`src/rtl/pic_ack_sequencer.sv`:
```
// CPU-side strobe sequencer for a cascaded 8259-style PIC array: runs the two-pulse
// INTA cycle, captures the vector, optionally writes a non-specific EOI, and serializes host writes.
module pic_ack_sequencer #(
    parameter int         PULSE_W  = 2,
    parameter int         GAP_W    = 2,
    parameter bit         AUTO_EOI = 1'b1,
    parameter logic [7:0] EOI_CMD  = 8'h20
) (
    input  logic       clk,
    input  logic       rst_n,
    input  logic       INT,
    input  logic       ack_en,
    input  logic       cmd_valid,
    output logic       cmd_ready,
    input  logic       cmd_a0,
    input  logic [7:0] cmd_data,
    output logic       INTA,
    output logic       WR,
    output logic       RD,
    output logic       CS,
    output logic       A0,
    output logic [7:0] D_out,
    output logic       D_oe,
    input  logic [7:0] D_in,
    output logic [7:0] vector,
    output logic       vector_valid,
    output logic       busy
);

    localparam int CNT_MAX = (PULSE_W > GAP_W) ? PULSE_W : GAP_W;
    localparam int CNT_W   = (CNT_MAX > 1) ? $clog2(CNT_MAX) : 1;

    localparam logic [CNT_W-1:0] PULSE_LD = CNT_W'(PULSE_W - 1);
    localparam logic [CNT_W-1:0] GAP_LD   = CNT_W'(GAP_W - 1);
    localparam logic [CNT_W-1:0] ONE_LD   = '0;

    typedef enum logic [2:0] {
        S_IDLE,
        S_INTA1_LO,
        S_INTA1_HI,
        S_INTA2_LO,
        S_VEC_DONE,
        S_WR_SETUP,
        S_WR_LO,
        S_WR_HOLD
    } state_t;

    state_t           r_state;
    state_t           w_state_nxt;
    logic [CNT_W-1:0] r_cnt;
    logic [CNT_W-1:0] w_cnt_nxt;
    logic             r_int_meta;
    logic             r_int_s;
    logic             r_lat_a0;
    logic [7:0]       r_lat_data;
    logic             w_lat_a0_nxt;
    logic [7:0]       w_lat_data_nxt;
    logic             w_capture;
    logic             w_pend;
    logic             w_cnt_done;
    logic             w_wr_phase;

    logic             r_inta;
    logic             r_wr;
    logic             r_cs;
    logic             r_a0;
    logic [7:0]       r_d_out;
    logic             r_d_oe;
    logic [7:0]       r_vector;
    logic             r_vec_valid;
    logic             r_busy;

    // INT comes straight from the PIC pin and is unrelated to clk.
    // NOTE: sequential state uses non-blocking assignments so every flop samples pre-edge values.
    always_ff @(posedge clk or negedge rst_n) begin
        if (!rst_n) begin
            r_int_meta <= 1'b0;
            r_int_s    <= 1'b0;
        end else begin
            r_int_meta <= INT;
            r_int_s    <= r_int_meta;
        end
    end

    assign w_pend     = r_int_s && ack_en;
    assign w_cnt_done = (r_cnt == '0);
    // Gated by rst_n so the host never sees a ready handshake while the block is held in reset.
    assign cmd_ready  = rst_n && (r_state == S_IDLE) && !w_pend;

    // NOTE: every signal written here gets a default first, so no path can infer a latch.
    always_comb begin
        w_state_nxt    = r_state;
        w_cnt_nxt      = r_cnt - CNT_W'(1);
        w_lat_a0_nxt   = r_lat_a0;
        w_lat_data_nxt = r_lat_data;
        w_capture      = 1'b0;
        unique case (r_state)
            S_IDLE: begin
                w_cnt_nxt = ONE_LD;
                if (w_pend) begin
                    w_state_nxt = S_INTA1_LO;
                    w_cnt_nxt   = PULSE_LD;
                end else if (cmd_valid) begin
                    w_state_nxt    = S_WR_SETUP;
                    w_lat_a0_nxt   = cmd_a0;
                    w_lat_data_nxt = cmd_data;
                end
            end
            S_INTA1_LO: begin
                if (w_cnt_done) begin
                    w_state_nxt = S_INTA1_HI;
                    w_cnt_nxt   = GAP_LD;
                end
            end
            S_INTA1_HI: begin
                if (w_cnt_done) begin
                    w_state_nxt = S_INTA2_LO;
                    w_cnt_nxt   = PULSE_LD;
                end
            end
            S_INTA2_LO: begin
                if (w_cnt_done) begin
                    w_state_nxt = S_VEC_DONE;
                    w_cnt_nxt   = ONE_LD;
                    w_capture   = 1'b1;
                end
            end
            S_VEC_DONE: begin
                w_cnt_nxt = ONE_LD;
                if (AUTO_EOI) begin
                    w_state_nxt    = S_WR_SETUP;
                    w_lat_a0_nxt   = 1'b0;
                    w_lat_data_nxt = EOI_CMD;
                end else begin
                    w_state_nxt = S_IDLE;
                end
            end
            S_WR_SETUP: begin
                w_state_nxt = S_WR_LO;
                w_cnt_nxt   = PULSE_LD;
            end
            S_WR_LO: begin
                if (w_cnt_done) begin
                    w_state_nxt = S_WR_HOLD;
                    w_cnt_nxt   = ONE_LD;
                end
            end
            S_WR_HOLD: begin
                w_state_nxt = S_IDLE;
                w_cnt_nxt   = ONE_LD;
            end
            default: begin
                w_state_nxt = S_IDLE;
                w_cnt_nxt   = ONE_LD;
            end
        endcase
    end

    always_ff @(posedge clk or negedge rst_n) begin
        if (!rst_n) begin
            r_state    <= S_IDLE;
            r_cnt      <= '0;
            r_lat_a0   <= 1'b1;
            r_lat_data <= 8'h00;
        end else begin
            r_state    <= w_state_nxt;
            r_cnt      <= w_cnt_nxt;
            r_lat_a0   <= w_lat_a0_nxt;
            r_lat_data <= w_lat_data_nxt;
        end
    end

    // Strobes are decoded from the next state and registered, so the pins never glitch.
    assign w_wr_phase = (w_state_nxt == S_WR_SETUP) || (w_state_nxt == S_WR_LO) ||
                        (w_state_nxt == S_WR_HOLD);

    always_ff @(posedge clk or negedge rst_n) begin
        if (!rst_n) begin
            r_inta      <= 1'b1;
            r_wr        <= 1'b1;
            r_cs        <= 1'b1;
            r_a0        <= 1'b1;
            r_d_out     <= 8'h00;
            r_d_oe      <= 1'b0;
            r_vector    <= 8'h00;
            r_vec_valid <= 1'b0;
            r_busy      <= 1'b0;
        end else begin
            r_inta      <= !((w_state_nxt == S_INTA1_LO) || (w_state_nxt == S_INTA2_LO));
            r_wr        <= (w_state_nxt != S_WR_LO);
            r_cs        <= !w_wr_phase;
            r_a0        <= w_wr_phase ? w_lat_a0_nxt : 1'b1;
            r_d_out     <= w_wr_phase ? w_lat_data_nxt : 8'h00;
            r_d_oe      <= w_wr_phase;
            r_vec_valid <= (w_state_nxt == S_VEC_DONE);
            r_busy      <= (w_state_nxt != S_IDLE);
            if (w_capture) begin
                r_vector <= D_in;
            end
        end
    end

    assign INTA         = r_inta;
    assign WR           = r_wr;
    assign RD           = 1'b1;
    assign CS           = r_cs;
    assign A0           = r_a0;
    assign D_out        = r_d_out;
    assign D_oe         = r_d_oe;
    assign vector       = r_vector;
    assign vector_valid = r_vec_valid;
    assign busy         = r_busy;

endmodule

```
`config.mk`:
```
export PLATFORM = asap7
export DESIGN_NAME = pic_ack_sequencer
export DESIGN_NICKNAME = d
export VERILOG_FILES = /design/src/rtl/pic_ack_sequencer.sv
export SDC_FILE = /design/constraint.sdc
export NUM_CORES = 1
export LEC_CHECK = 0
export ABC_AREA = 1
export BUFFER_PORTS_ARGS = -buffer_cell BUFx2_ASAP7_75t_R
export CORE_MARGIN = 0.75
export CORE_UTILIZATION = 54
export CORNER = TC
export DETAILED_ROUTE_END_ITERATION = 7
export PLACE_DENSITY = 0.87
export RECOVER_POWER = 25
export SLEW_MARGIN = 20
export SYNTH_ARGS = -nofsm -noshare
export SYNTH_HDL_FRONTEND = slang
export SYNTH_SLANG_ARGS = --single-unit
```
`constraint.sdc`:
```
# times in ps, capacitances in fF
create_clock -name clk -period 330 [get_ports clk]
set_input_delay 82.5 -clock clk [delete_from_list [all_inputs] [get_ports clk]]
set_output_delay 82.5 -clock clk [all_outputs]
set_load 2 [all_outputs]
```
==> flow_summary.ini, run 1 <==
[drt]
drc_errors = 0
dr_total_vias = 1719
firstDrtPassIters = 2
final_antenna_net_count = 0
vias_per_cell = 5.289
wirelength_um = 425
post_drt_wl_per_cell_um = 1.308
drt-initial-drc-count = 23

[layout]
area_growth_pct = 25.56
final_cell_mix = BUFx2 (53), INVx1 (43), TIEHIx1 (39)
drive_above_1_share_pct = 25.45
antenna_cells = 0
ff_latch_area_um2 = 14.41
fill_cells = 248
final_common_cell = BUFx2
final_nets = 296
multi_input_area_um2 = 9.681

[timing]
period_share_pct = 96.45
finClkSkew_ps = 5.238
tns_ps = 0
fmax_mhz = 3142
drv_slew = 0
holdWs_ps = 24.41
rsz0062_at_grt = false
relSlewSlack_pct = 47.73
finalHoldViolations = 0
final.min_clock_period_ps = 318.3
setup_violations = 0
worst_pin_slew_ps = 167.3

[synth]
syn-cell-area_um2 = 26.87
ys_ff_latch = 38
ys_seq_area_share_pct = 53.61
yosysWarnings = 1
synth.distinct_cells = 21
netlist_instances = 182
post_synth.cell_area_avg_um2 = 0.1476

[critical_path]
worst-path-buf-inv = 2
reg2reg_slack_ps = 53
cpPeakStageDelay_ps = 75
start_kind = flop
path_max_fanout = 3
crit_path_cell_trace = INVx1, NAND2x1, AND4x2, BUFx2
crit_type = reg -> out
cp_top_family = flip-flops
rr_startpoint = r_state[1]$_DFF_PN0_
critPathRequiredTime_ps = 248
reg2reg_to = busy$_DFF_PN0_
cp_num_cells = 4
end_kind = primary output
critPathSlowestCell = DFFASRHQNx1
arrival_ps = 236
reg2reg_depth = 6
cp-startpoint = r_int_s$_DFF_PN0_
critPathCapture = cmd_ready

[clocking]
clk_latency_ps = 53
cts-resized-gates = 0
cts_tree = built
cts_buffers = 5
clock_sinks = 38
postCtsHoldBufs = 0
path_clk_slew_ps = 33
clockBufferDepth = 2
htree_levels = 2
cts_root_buf = BUFx2

[power_and_ir_drop]
peakVddDrop_uv = 4424
p_sw_share_pct = 45.15
leakage_nw = 20.34
switchingPower_uw = 266.9
pwr-share-comb_pct = 50.2
seqPwrFrac_pct = 38.8
p_int_uw = 324.3
p_per_area_mw_per_mm2 = 17520
clkPwrFrac_pct = 11.0

[floorplanning]
die_x_um = 8.554
num_rows = 25
ios = 47
coreArea_um2 = 47.39
die_y_um = 8.554
dieArea_um2 = 73.17
start_util_pct = 56.71

[run_status]
status = finished clean

[placed_design]
dpl.hpwl_um = 325.8
globalplace.congestion = 0.5196
numPortBuffers = 45

[hold_path]
hold_class = in -> reg

[global_routing]
overflow = 0
first_global_vias = 1710
grt.total_usage_pct = 7.807
grt_pass1_wl_um = 730
grt_max_degree = 39

[job]
maxCapViolations = 0
-- metrics by stage --
step	cells	setup WS (ps)	power (mW)	area (um2)	utilization, %
finish	325	11.71	0.5912	33.74	71.20
global route	325	1.868	0.6174	33.74	71.20
CTS	322	4.632	0.5859	33.49	70.68
detailed placement	313	46.00	0.5211	32.82	69.26
global placement	313	54.95	0.5158	32.82	69.26
floorplan	220	74.08	0.4690	28.53	-
-- metal layers --
metal  routed length, um  up-vias  GRT usage (%)  share of wire, %
M6                     0        0              0                 0
M2                   135      920          14.28                32
M7                     0        -              0                 0
M3                   223       88          16.57                52
M5                    25        0          3.917               5.9
M1                     -      678              -                 -
M4                    41       33          3.348               9.6
-- final cells by class --
class	count	share of cell area (%)
Clock buffer	7	1.513
Clock inverter	1	0.2161
Inverter	44	5.748
Multi-Input combinational cell	93	28.69
Sequential cell	38	42.70
Tap cell	50	4.322
Tie cell	39	5.056
Timing Repair Buffer	53	11.75
-- worst min path at each step --
stage	from	slack (ps)	endpoint	cells past startpoint
floorplan	r_int_meta$_DFF_PN0_	47	r_int_s$_DFF_PN0_	1
global placement	r_int_meta$_DFF_PN0_	47	r_int_s$_DFF_PN0_	1
detailed placement	r_int_meta$_DFF_PN0_	48	r_int_s$_DFF_PN0_	1
CTS	INT	23	r_int_meta$_DFF_PN0_	1
global route	INT	19	r_int_meta$_DFF_PN0_	1
finish	INT	24	r_int_meta$_DFF_PN0_	1
-- cell usage after synthesis --
library cell  count  share of area [%]
AND3x1            1               0.33
AND4x2            1               0.43
AO21x1            1               0.33
AOI21x1          12                5.2
BUFx12f           1               0.98
BUFx2             1               0.27
BUFx3             1               0.33
BUFx4f            2               0.87
BUFx6f            1               0.54
DFFASRHQNx1      38                 54
INVx1            43                7.0
INVx2             1               0.22
NAND2x1          34                 11
NAND2x2           3                1.6
NAND3x2           1                1.1
NOR2x1           15                4.9
NOR2x2            2                1.1
OAI21x1          21                9.1
OAI22x1           1               0.54
OR2x2             1               0.33
TIEHIx1           1               0.16
-- cells by family after synthesis --
logic type      share of synthesized area (%)
flops                                   53.61
compound gates                          15.19
buf+inv                                 10.20
other cells                            0.1628
simple gates                            20.84
-- registers in the layout, indices dropped and copies added, names as in the netlist --
name          count
A0                1
CS                1
D_oe              1
D_out             8
INTA              1
WR                1
busy              1
r_cnt             1
r_int_meta        1
r_int_s           1
r_lat_a0          1
r_lat_data        8
r_state           3
vector            8
vector_valid      1
-- power by group through the flow --
stage,sequential (mW),clock [mW],combinational [mW]
2_1_floorplan,0.223,0,0.246
3_3_place_gp,0.239,0,0.276
3_5_place_dp,0.240,0,0.281
4_1_cts,0.232,0.0661,0.288
5_1_grt,0.233,0.0702,0.315
6_report,0.229,0.0649,0.297
-- timing repair --
| item | in CTS | in global routing |
|---|---|---|
| setup buffers | 1 | 3 |
| endpoints found under the hold margin | 0 | 0 |
| endpoints found under the setup margin | 1 | 1 |
No activity file was read; power rests on OpenSTA's default activity.
==> run 2: changes to the inputs <==
--- a/config.mk
+++ b/config.mk
@@ -8,10 +8,11 @@
 export ABC_AREA = 1
 export BUFFER_PORTS_ARGS = -buffer_cell BUFx2_ASAP7_75t_R
 export CORE_MARGIN = 0.75
-export CORE_UTILIZATION = 54
+export CORE_UTILIZATION = 56
 export CORNER = TC
+export CTS_BUF_LIST = BUFx4_ASAP7_75t_R
 export DETAILED_ROUTE_END_ITERATION = 7
-export PLACE_DENSITY = 0.87
+export PLACE_DENSITY = 0.9
 export RECOVER_POWER = 25
 export SLEW_MARGIN = 20
 export SYNTH_ARGS = -nofsm -noshare
==> flow_summary.ini, run 2 (synthesized netlist as in run 1, its figures left out) <==
[run_status]
status = finished clean

[critical_path]
cpPeakStageDelay_ps = 72
rr_startpoint = r_state[1]$_DFF_PN0_
crit_type = reg -> out
worst-path-buf-inv = 2
crit_path_cell_trace = INVx1, NAND2x1, AND4x2, BUFx2
start_kind = flop
critPathRequiredTime_ps = 248
critPathSlowestCell = DFFASRHQNx1
reg2reg_depth = 6
cp_top_family = flip-flops
reg2reg_to = r_state[2]$_DFF_PN0_
end_kind = primary output
path_max_fanout = 3
arrival_ps = 233
reg2reg_slack_ps = 57

[timing]
setup_violations = 0
period_share_pct = 95.58
worst_pin_slew_ps = 167.9
finClkSkew_ps = 3.190
relSlewSlack_pct = 47.54
fmax_mhz = 3170
tns_ps = 0
holdWs_ps = 26.57
drv_slew = 0
rsz0062_at_grt = false
finalHoldViolations = 0
final.min_clock_period_ps = 315.4

[drt]
wl_m4_um = 29
wirelength_um = 397
dr_total_vias = 1680
wl_m3_um = 204
drc_errors = 0
wl_m2_um = 131
firstDrtPassIters = 2
drt-initial-drc-count = 42
final_antenna_net_count = 0
vias_per_cell = 5.217
routed.top_layer = M5
post_drt_wl_per_cell_um = 1.233

[global_routing]
overflow = 0
grt.total_usage_pct = 7.954
grt_max_degree = 39
first_global_vias = 1673
grt_pass1_wl_um = 684

[clocking]
path_clk_slew_ps = 21
cts_root_buf = BUFx4
cts_buffers = 5
clock_sinks = 38
clk_latency_ps = 54
postCtsHoldBufs = 0
cts-resized-gates = 0
cts_tree = built
clockBufferDepth = 2
htree_levels = 2

[floorplanning]
coreArea_um2 = 46.66
dieArea_um2 = 71.01
ios = 47
start_util_pct = 57.59
die_y_um = 8.427
num_rows = 25
die_x_um = 8.427

[layout]
fill_cells = 248
final_nets = 294
final_cell_mix = BUFx2 (46), INVx1 (43), TIEHIx1 (39)
area_growth_pct = 25.39
final_common_cell = BUFx2
antenna_cells = 0
drive_above_1_share_pct = 24.63

[power_and_ir_drop]
p_int_uw = 336.2
peakVddDrop_uv = 3976
p_sw_share_pct = 43.71
seqPwrFrac_pct = 38.6
pwr-share-comb_pct = 48.4
leakage_nw = 20.41
clkPwrFrac_pct = 13.1
p_per_area_mw_per_mm2 = 17730
switchingPower_uw = 261.1

[hold_path]
holdPathEnd = r_int_meta$_DFF_PN0_
hold_class = in -> reg
min_from = INT
worstHoldPathCells = 1

[job]
maxCapViolations = 0

[placed_design]
globalplace.congestion = 0.5485
dpl.hpwl_um = 317.6
numPortBuffers = 45
[run 2: through the flow]
| stage | instances | total power, mW | setup WS [ps] | util, % | cell area, um2 |
|---|---|---|---|---|---|
| 2_1_floorplan | 220 | 0.4690 | 74.08 | - | 28.53 |
| 3_3_place_gp | 313 | 0.5158 | 55.51 | 70.34 | 32.82 |
| 4_1_cts | 321 | 0.5981 | 4.358 | 72.06 | 33.62 |
| 3_5_place_dp | 313 | 0.5195 | 49.47 | 70.34 | 32.82 |
| 5_1_grt | 322 | 0.6239 | 5.576 | 72.22 | 33.69 |
| 6_report | 322 | 0.5973 | 14.58 | 72.22 | 33.69 |
[run 2: timing repair]
item / CTS / global route
setup buffers: 1 / 1
endpoints found under the setup margin: 1 / 1
endpoints found under the hold margin: 0 / 0
[run 2: worst max path at each step]
stage	startpoint	endpoint	slack, ps	depth (start not counted)
final	r_int_s$_DFF_PN0_	cmd_ready	15	4
after global routing	r_int_s$_DFF_PN0_	cmd_ready	6	4
after CTS	r_state[0]$_DFF_PN0_	cmd_ready	4	4
after detailed placement	r_state[1]$_DFF_PN0_	busy$_DFF_PN0_	49	5
after global placement	r_state[1]$_DFF_PN0_	busy$_DFF_PN0_	56	5
after floorplan	r_state[1]$_DFF_PN0_	cmd_ready	74	4
[run 2: layer usage]
layer / GRT usage (%) / up-vias
M1: - / 673
M2: 16.08 / 884
M3: 15.87 / 86
M4: 2.763 / 37
M5: 4.611 / 0
M6: 0 / 0
M7: 0 / -
[run 2: area by class of cell]
cell class	count	area (um2)	area share, %
flip-flops and latches	38	14.41	42.75
multi-input cells	93	9.681	28.73
repair buffers	51	3.791	11.25
inverters	44	1.939	5.755
tie cells	39	1.706	5.063
well taps	50	1.458	4.327
clock buffers	7	0.7144	2.120
[run 2: worst reg2reg max path: cells and delay by family, from the launching register on]
kind                   cells  stage delay (ps)
DFF                        1               72
buffers and inverters      3              104
and+or+nand+nor            3               77
[run 2: power by group through the flow]
stage | logic [mW] | clock network [mW] | registers (mW)
6_report | 0.289 | 0.0780 | 0.230
2_1_floorplan | 0.246 | 0 | 0.223
4_1_cts | 0.287 | 0.0788 | 0.233
5_1_grt | 0.307 | 0.0838 | 0.233
3_5_place_dp | 0.279 | 0 | 0.240
3_3_place_gp | 0.276 | 0 | 0.239
==> run 3: changes to the inputs <==
--- a/config.mk
+++ b/config.mk
@@ -5,14 +5,13 @@
 export SDC_FILE = /design/constraint.sdc
 export NUM_CORES = 1
 export LEC_CHECK = 0
-export ABC_AREA = 1
 export BUFFER_PORTS_ARGS = -buffer_cell BUFx2_ASAP7_75t_R
 export CORE_MARGIN = 0.75
-export CORE_UTILIZATION = 56
+export CORE_UTILIZATION = 55
 export CORNER = TC
 export CTS_BUF_LIST = BUFx4_ASAP7_75t_R
 export DETAILED_ROUTE_END_ITERATION = 7
-export PLACE_DENSITY = 0.9
+export PLACE_DENSITY = 0.89
 export RECOVER_POWER = 25
 export SLEW_MARGIN = 20
 export SYNTH_ARGS = -nofsm -noshare
==> flow_summary.ini, run 3 <==
[timing]
drv_slew = 0
setup_violations = 0
finClkSkew_ps = 3.058
finalHoldViolations = 0
rsz0062_at_grt = false
final.min_clock_period_ps = 302.0
relSlewSlack_pct = 48.34
fmax_mhz = 3311
period_share_pct = 91.52
worst_pin_slew_ps = 165.3
tns_ps = 0

[floorplanning]
die_y_um = 8.191
num_rows = 24
die_x_um = 8.191
start_util_pct = 57.22
dieArea_um2 = 67.09
ios = 47
coreArea_um2 = 43.04

[layout]
final_common_cell = BUFx2
multi_input_area_um2 = 7.713
fill_cells = 236
final_area_um2 = 31.45
ff_latch_area_um2 = 14.41
drive_above_1_share_pct = 42.06
final_cells = 300
final_nets = 273
area_growth_pct = 27.71
final_cell_mix = BUFx2 (46), TIEHIx1 (39), INVx1 (39)
antenna_cells = 0

[power_and_ir_drop]
p_per_area_mw_per_mm2 = 17640
leakage_nw = 21.08
power_uw = 554.8
peakVddDrop_uv = 4169

[critical_path]
critPathCapture = cmd_ready
reg2reg_slack_ps = 73
end_kind = primary output
reg2reg_depth = 5
cp-startpoint = r_state[1]$_DFF_PN0_
crit_path_cell_trace = AND2x4, OA21x2, AND3x1, BUFx2
cpPeakStageDelay_ps = 64
rr_startpoint = r_state[1]$_DFF_PN0_
reg2reg_to = vector[2]$_DFFE_PN0P_
critPathSlowestCell = DFFASRHQNx1
path_max_fanout = 4
crit_type = reg -> out
critPathRequiredTime_ps = 248
arrival_ps = 220
start_kind = flop

[synth]
yosys-top-cells-area = DFFASRHQNx1 (58%), OA21x2 (7.0%), INVx1 (6.9%)
syn-cell-area_um2 = 24.63
synth.distinct_cells = 27
synth_top_area_share_pct = 58.50
post_synth.cell_area_avg_um2 = 0.1511
ys_seq_area_share_pct = 58.50
yosysWarnings = 1
ys_ff_latch = 38
synthTopCellsByCount = INVx1 (39), DFFASRHQNx1 (38), OA21x2 (17), AND2x2 (14)
async_reset_ff_share_pct = 100.0
synth_flop_cell = DFFASRHQNx1
netlist_instances = 163
yosysMostFrequentCell = INVx1
synth_top_area_cell = DFFASRHQNx1

[global_routing]
grt_pass1_wl_um = 663
first_global_vias = 1528
grt.total_usage_pct = 7.814
overflow = 0
grt_max_degree = 39

[clocking]
clockBufferDepth = 2
cts_buffers = 5
path_clk_slew_ps = 22
cts_tree = built
htree_levels = 2
clock_sinks = 38
cts_root_buf = BUFx4
clk_latency_ps = 55

[drt]
post_drt_wl_per_cell_um = 1.260
drc_errors = 0
dr_total_vias = 1584
final_antenna_net_count = 0
wirelength_um = 378
vias_per_cell = 5.280
drt-initial-drc-count = 35
firstDrtPassIters = 2

[job]
maxCapViolations = 0

[placed_design]
numPortBuffers = 45
placedCellCount = 291
globalplace.congestion = 0.5016
dpl.hpwl_um = 289.9
placed_area_um2 = 30.65

[hold_path]
hold_class = in -> reg

[run_status]
status = finished clean
[run 3: cell types whose count changed after synthesis, moves of 3 or more]
cell,delta
AND2x2,+14
OR2x2,+9
OAI21x1,-20
NAND2x2,-3
AOI21x1,-11
AO21x1,+9
INVx1,-4
NAND2x1,-31
OA21x2,+17
OR3x1,+3
NOR2x1,-11
BUFx2,+3
[run 3: power breakdown]
group | internal, mW | switching [mW] | leakage [nW]
Combinational | 0.125 | 0.142 | 13.9
Sequential | 0.194 | 0.0178 | 6.34
Clock | 0.0343 | 0.0419 | 0.819
Total | 0.353 | 0.202 | 21.1
[run 3: metrics by stage]
| stage | hold WS (ps) | setup WS, ps | utilization, % |
|---|---|---|---|
| global placement | 46.90 | 61.09 | 71.21 |
| floorplan | 46.63 | 92.14 | - |
| CTS | 25.67 | 26.88 | 73.10 |
| global route | 23.11 | 18.76 | 73.07 |
| detailed placement | 48.16 | 59.32 | 71.21 |
| finish | 26.27 | 27.98 | 73.07 |
[run 3: area by class of cell]
type,instances,share of cell area (%)
clock buffer,6,1.947
tie,39,5.424
tap,48,4.451
inverter,41,5.981
timing repair buffer,49,11.50
sequential,38,45.80
multi-input combinational,77,24.52
clock inverter,2,0.3709
[run 3: routing by layer]
layer	track usage (%)	up-vias	wire [um]
M2	15.87	795	121
M4	2.214	39	37
M1	-	633	-
M7	0	-	0
M6	0	0	0
M3	16.22	117	191
M5	4.080	0	27
[run 3: critical path: cells and delay by family (launching register included)]
| kind | cells | cell delay (ps) |
|---|---|---|
| buffers and inverters | 1 | 22 |
| and+or+nand+nor | 2 | 51 |
| DFF | 1 | 64 |
| AOI/OAI and AO/OA | 1 | 28 |
[run 3: how the worst min path moves through the flow]
| stage | cells after the start | slack (ps) | start | end |
|---|---|---|---|---|
| floorplan | 1 | 47 | r_int_meta$_DFF_PN0_ | r_int_s$_DFF_PN0_ |
| global placement | 1 | 47 | r_int_meta$_DFF_PN0_ | r_int_s$_DFF_PN0_ |
| detailed placement | 1 | 48 | r_int_meta$_DFF_PN0_ | r_int_s$_DFF_PN0_ |
| CTS | 1 | 26 | INT | r_int_meta$_DFF_PN0_ |
| global route | 1 | 23 | INT | r_int_meta$_DFF_PN0_ |
| finish | 1 | 26 | INT | r_int_meta$_DFF_PN0_ |
[run 3: cell families after synthesis]
family,share of synthesized area (%)
AND/OR/NAND/NOR,14.98
flip-flops,58.50
XOR/XNOR,0.6513
AO/OA/AOI/OAI,15.69
other,0.1776
buffers and inverters,10.01
[run 3: what timing repair did]
item | CTS | global route
hold buffers | 0 | 0
setup buffers | 1 | 0
resized for setup | 0 | 0
setup endpoints to repair | 1 | 0
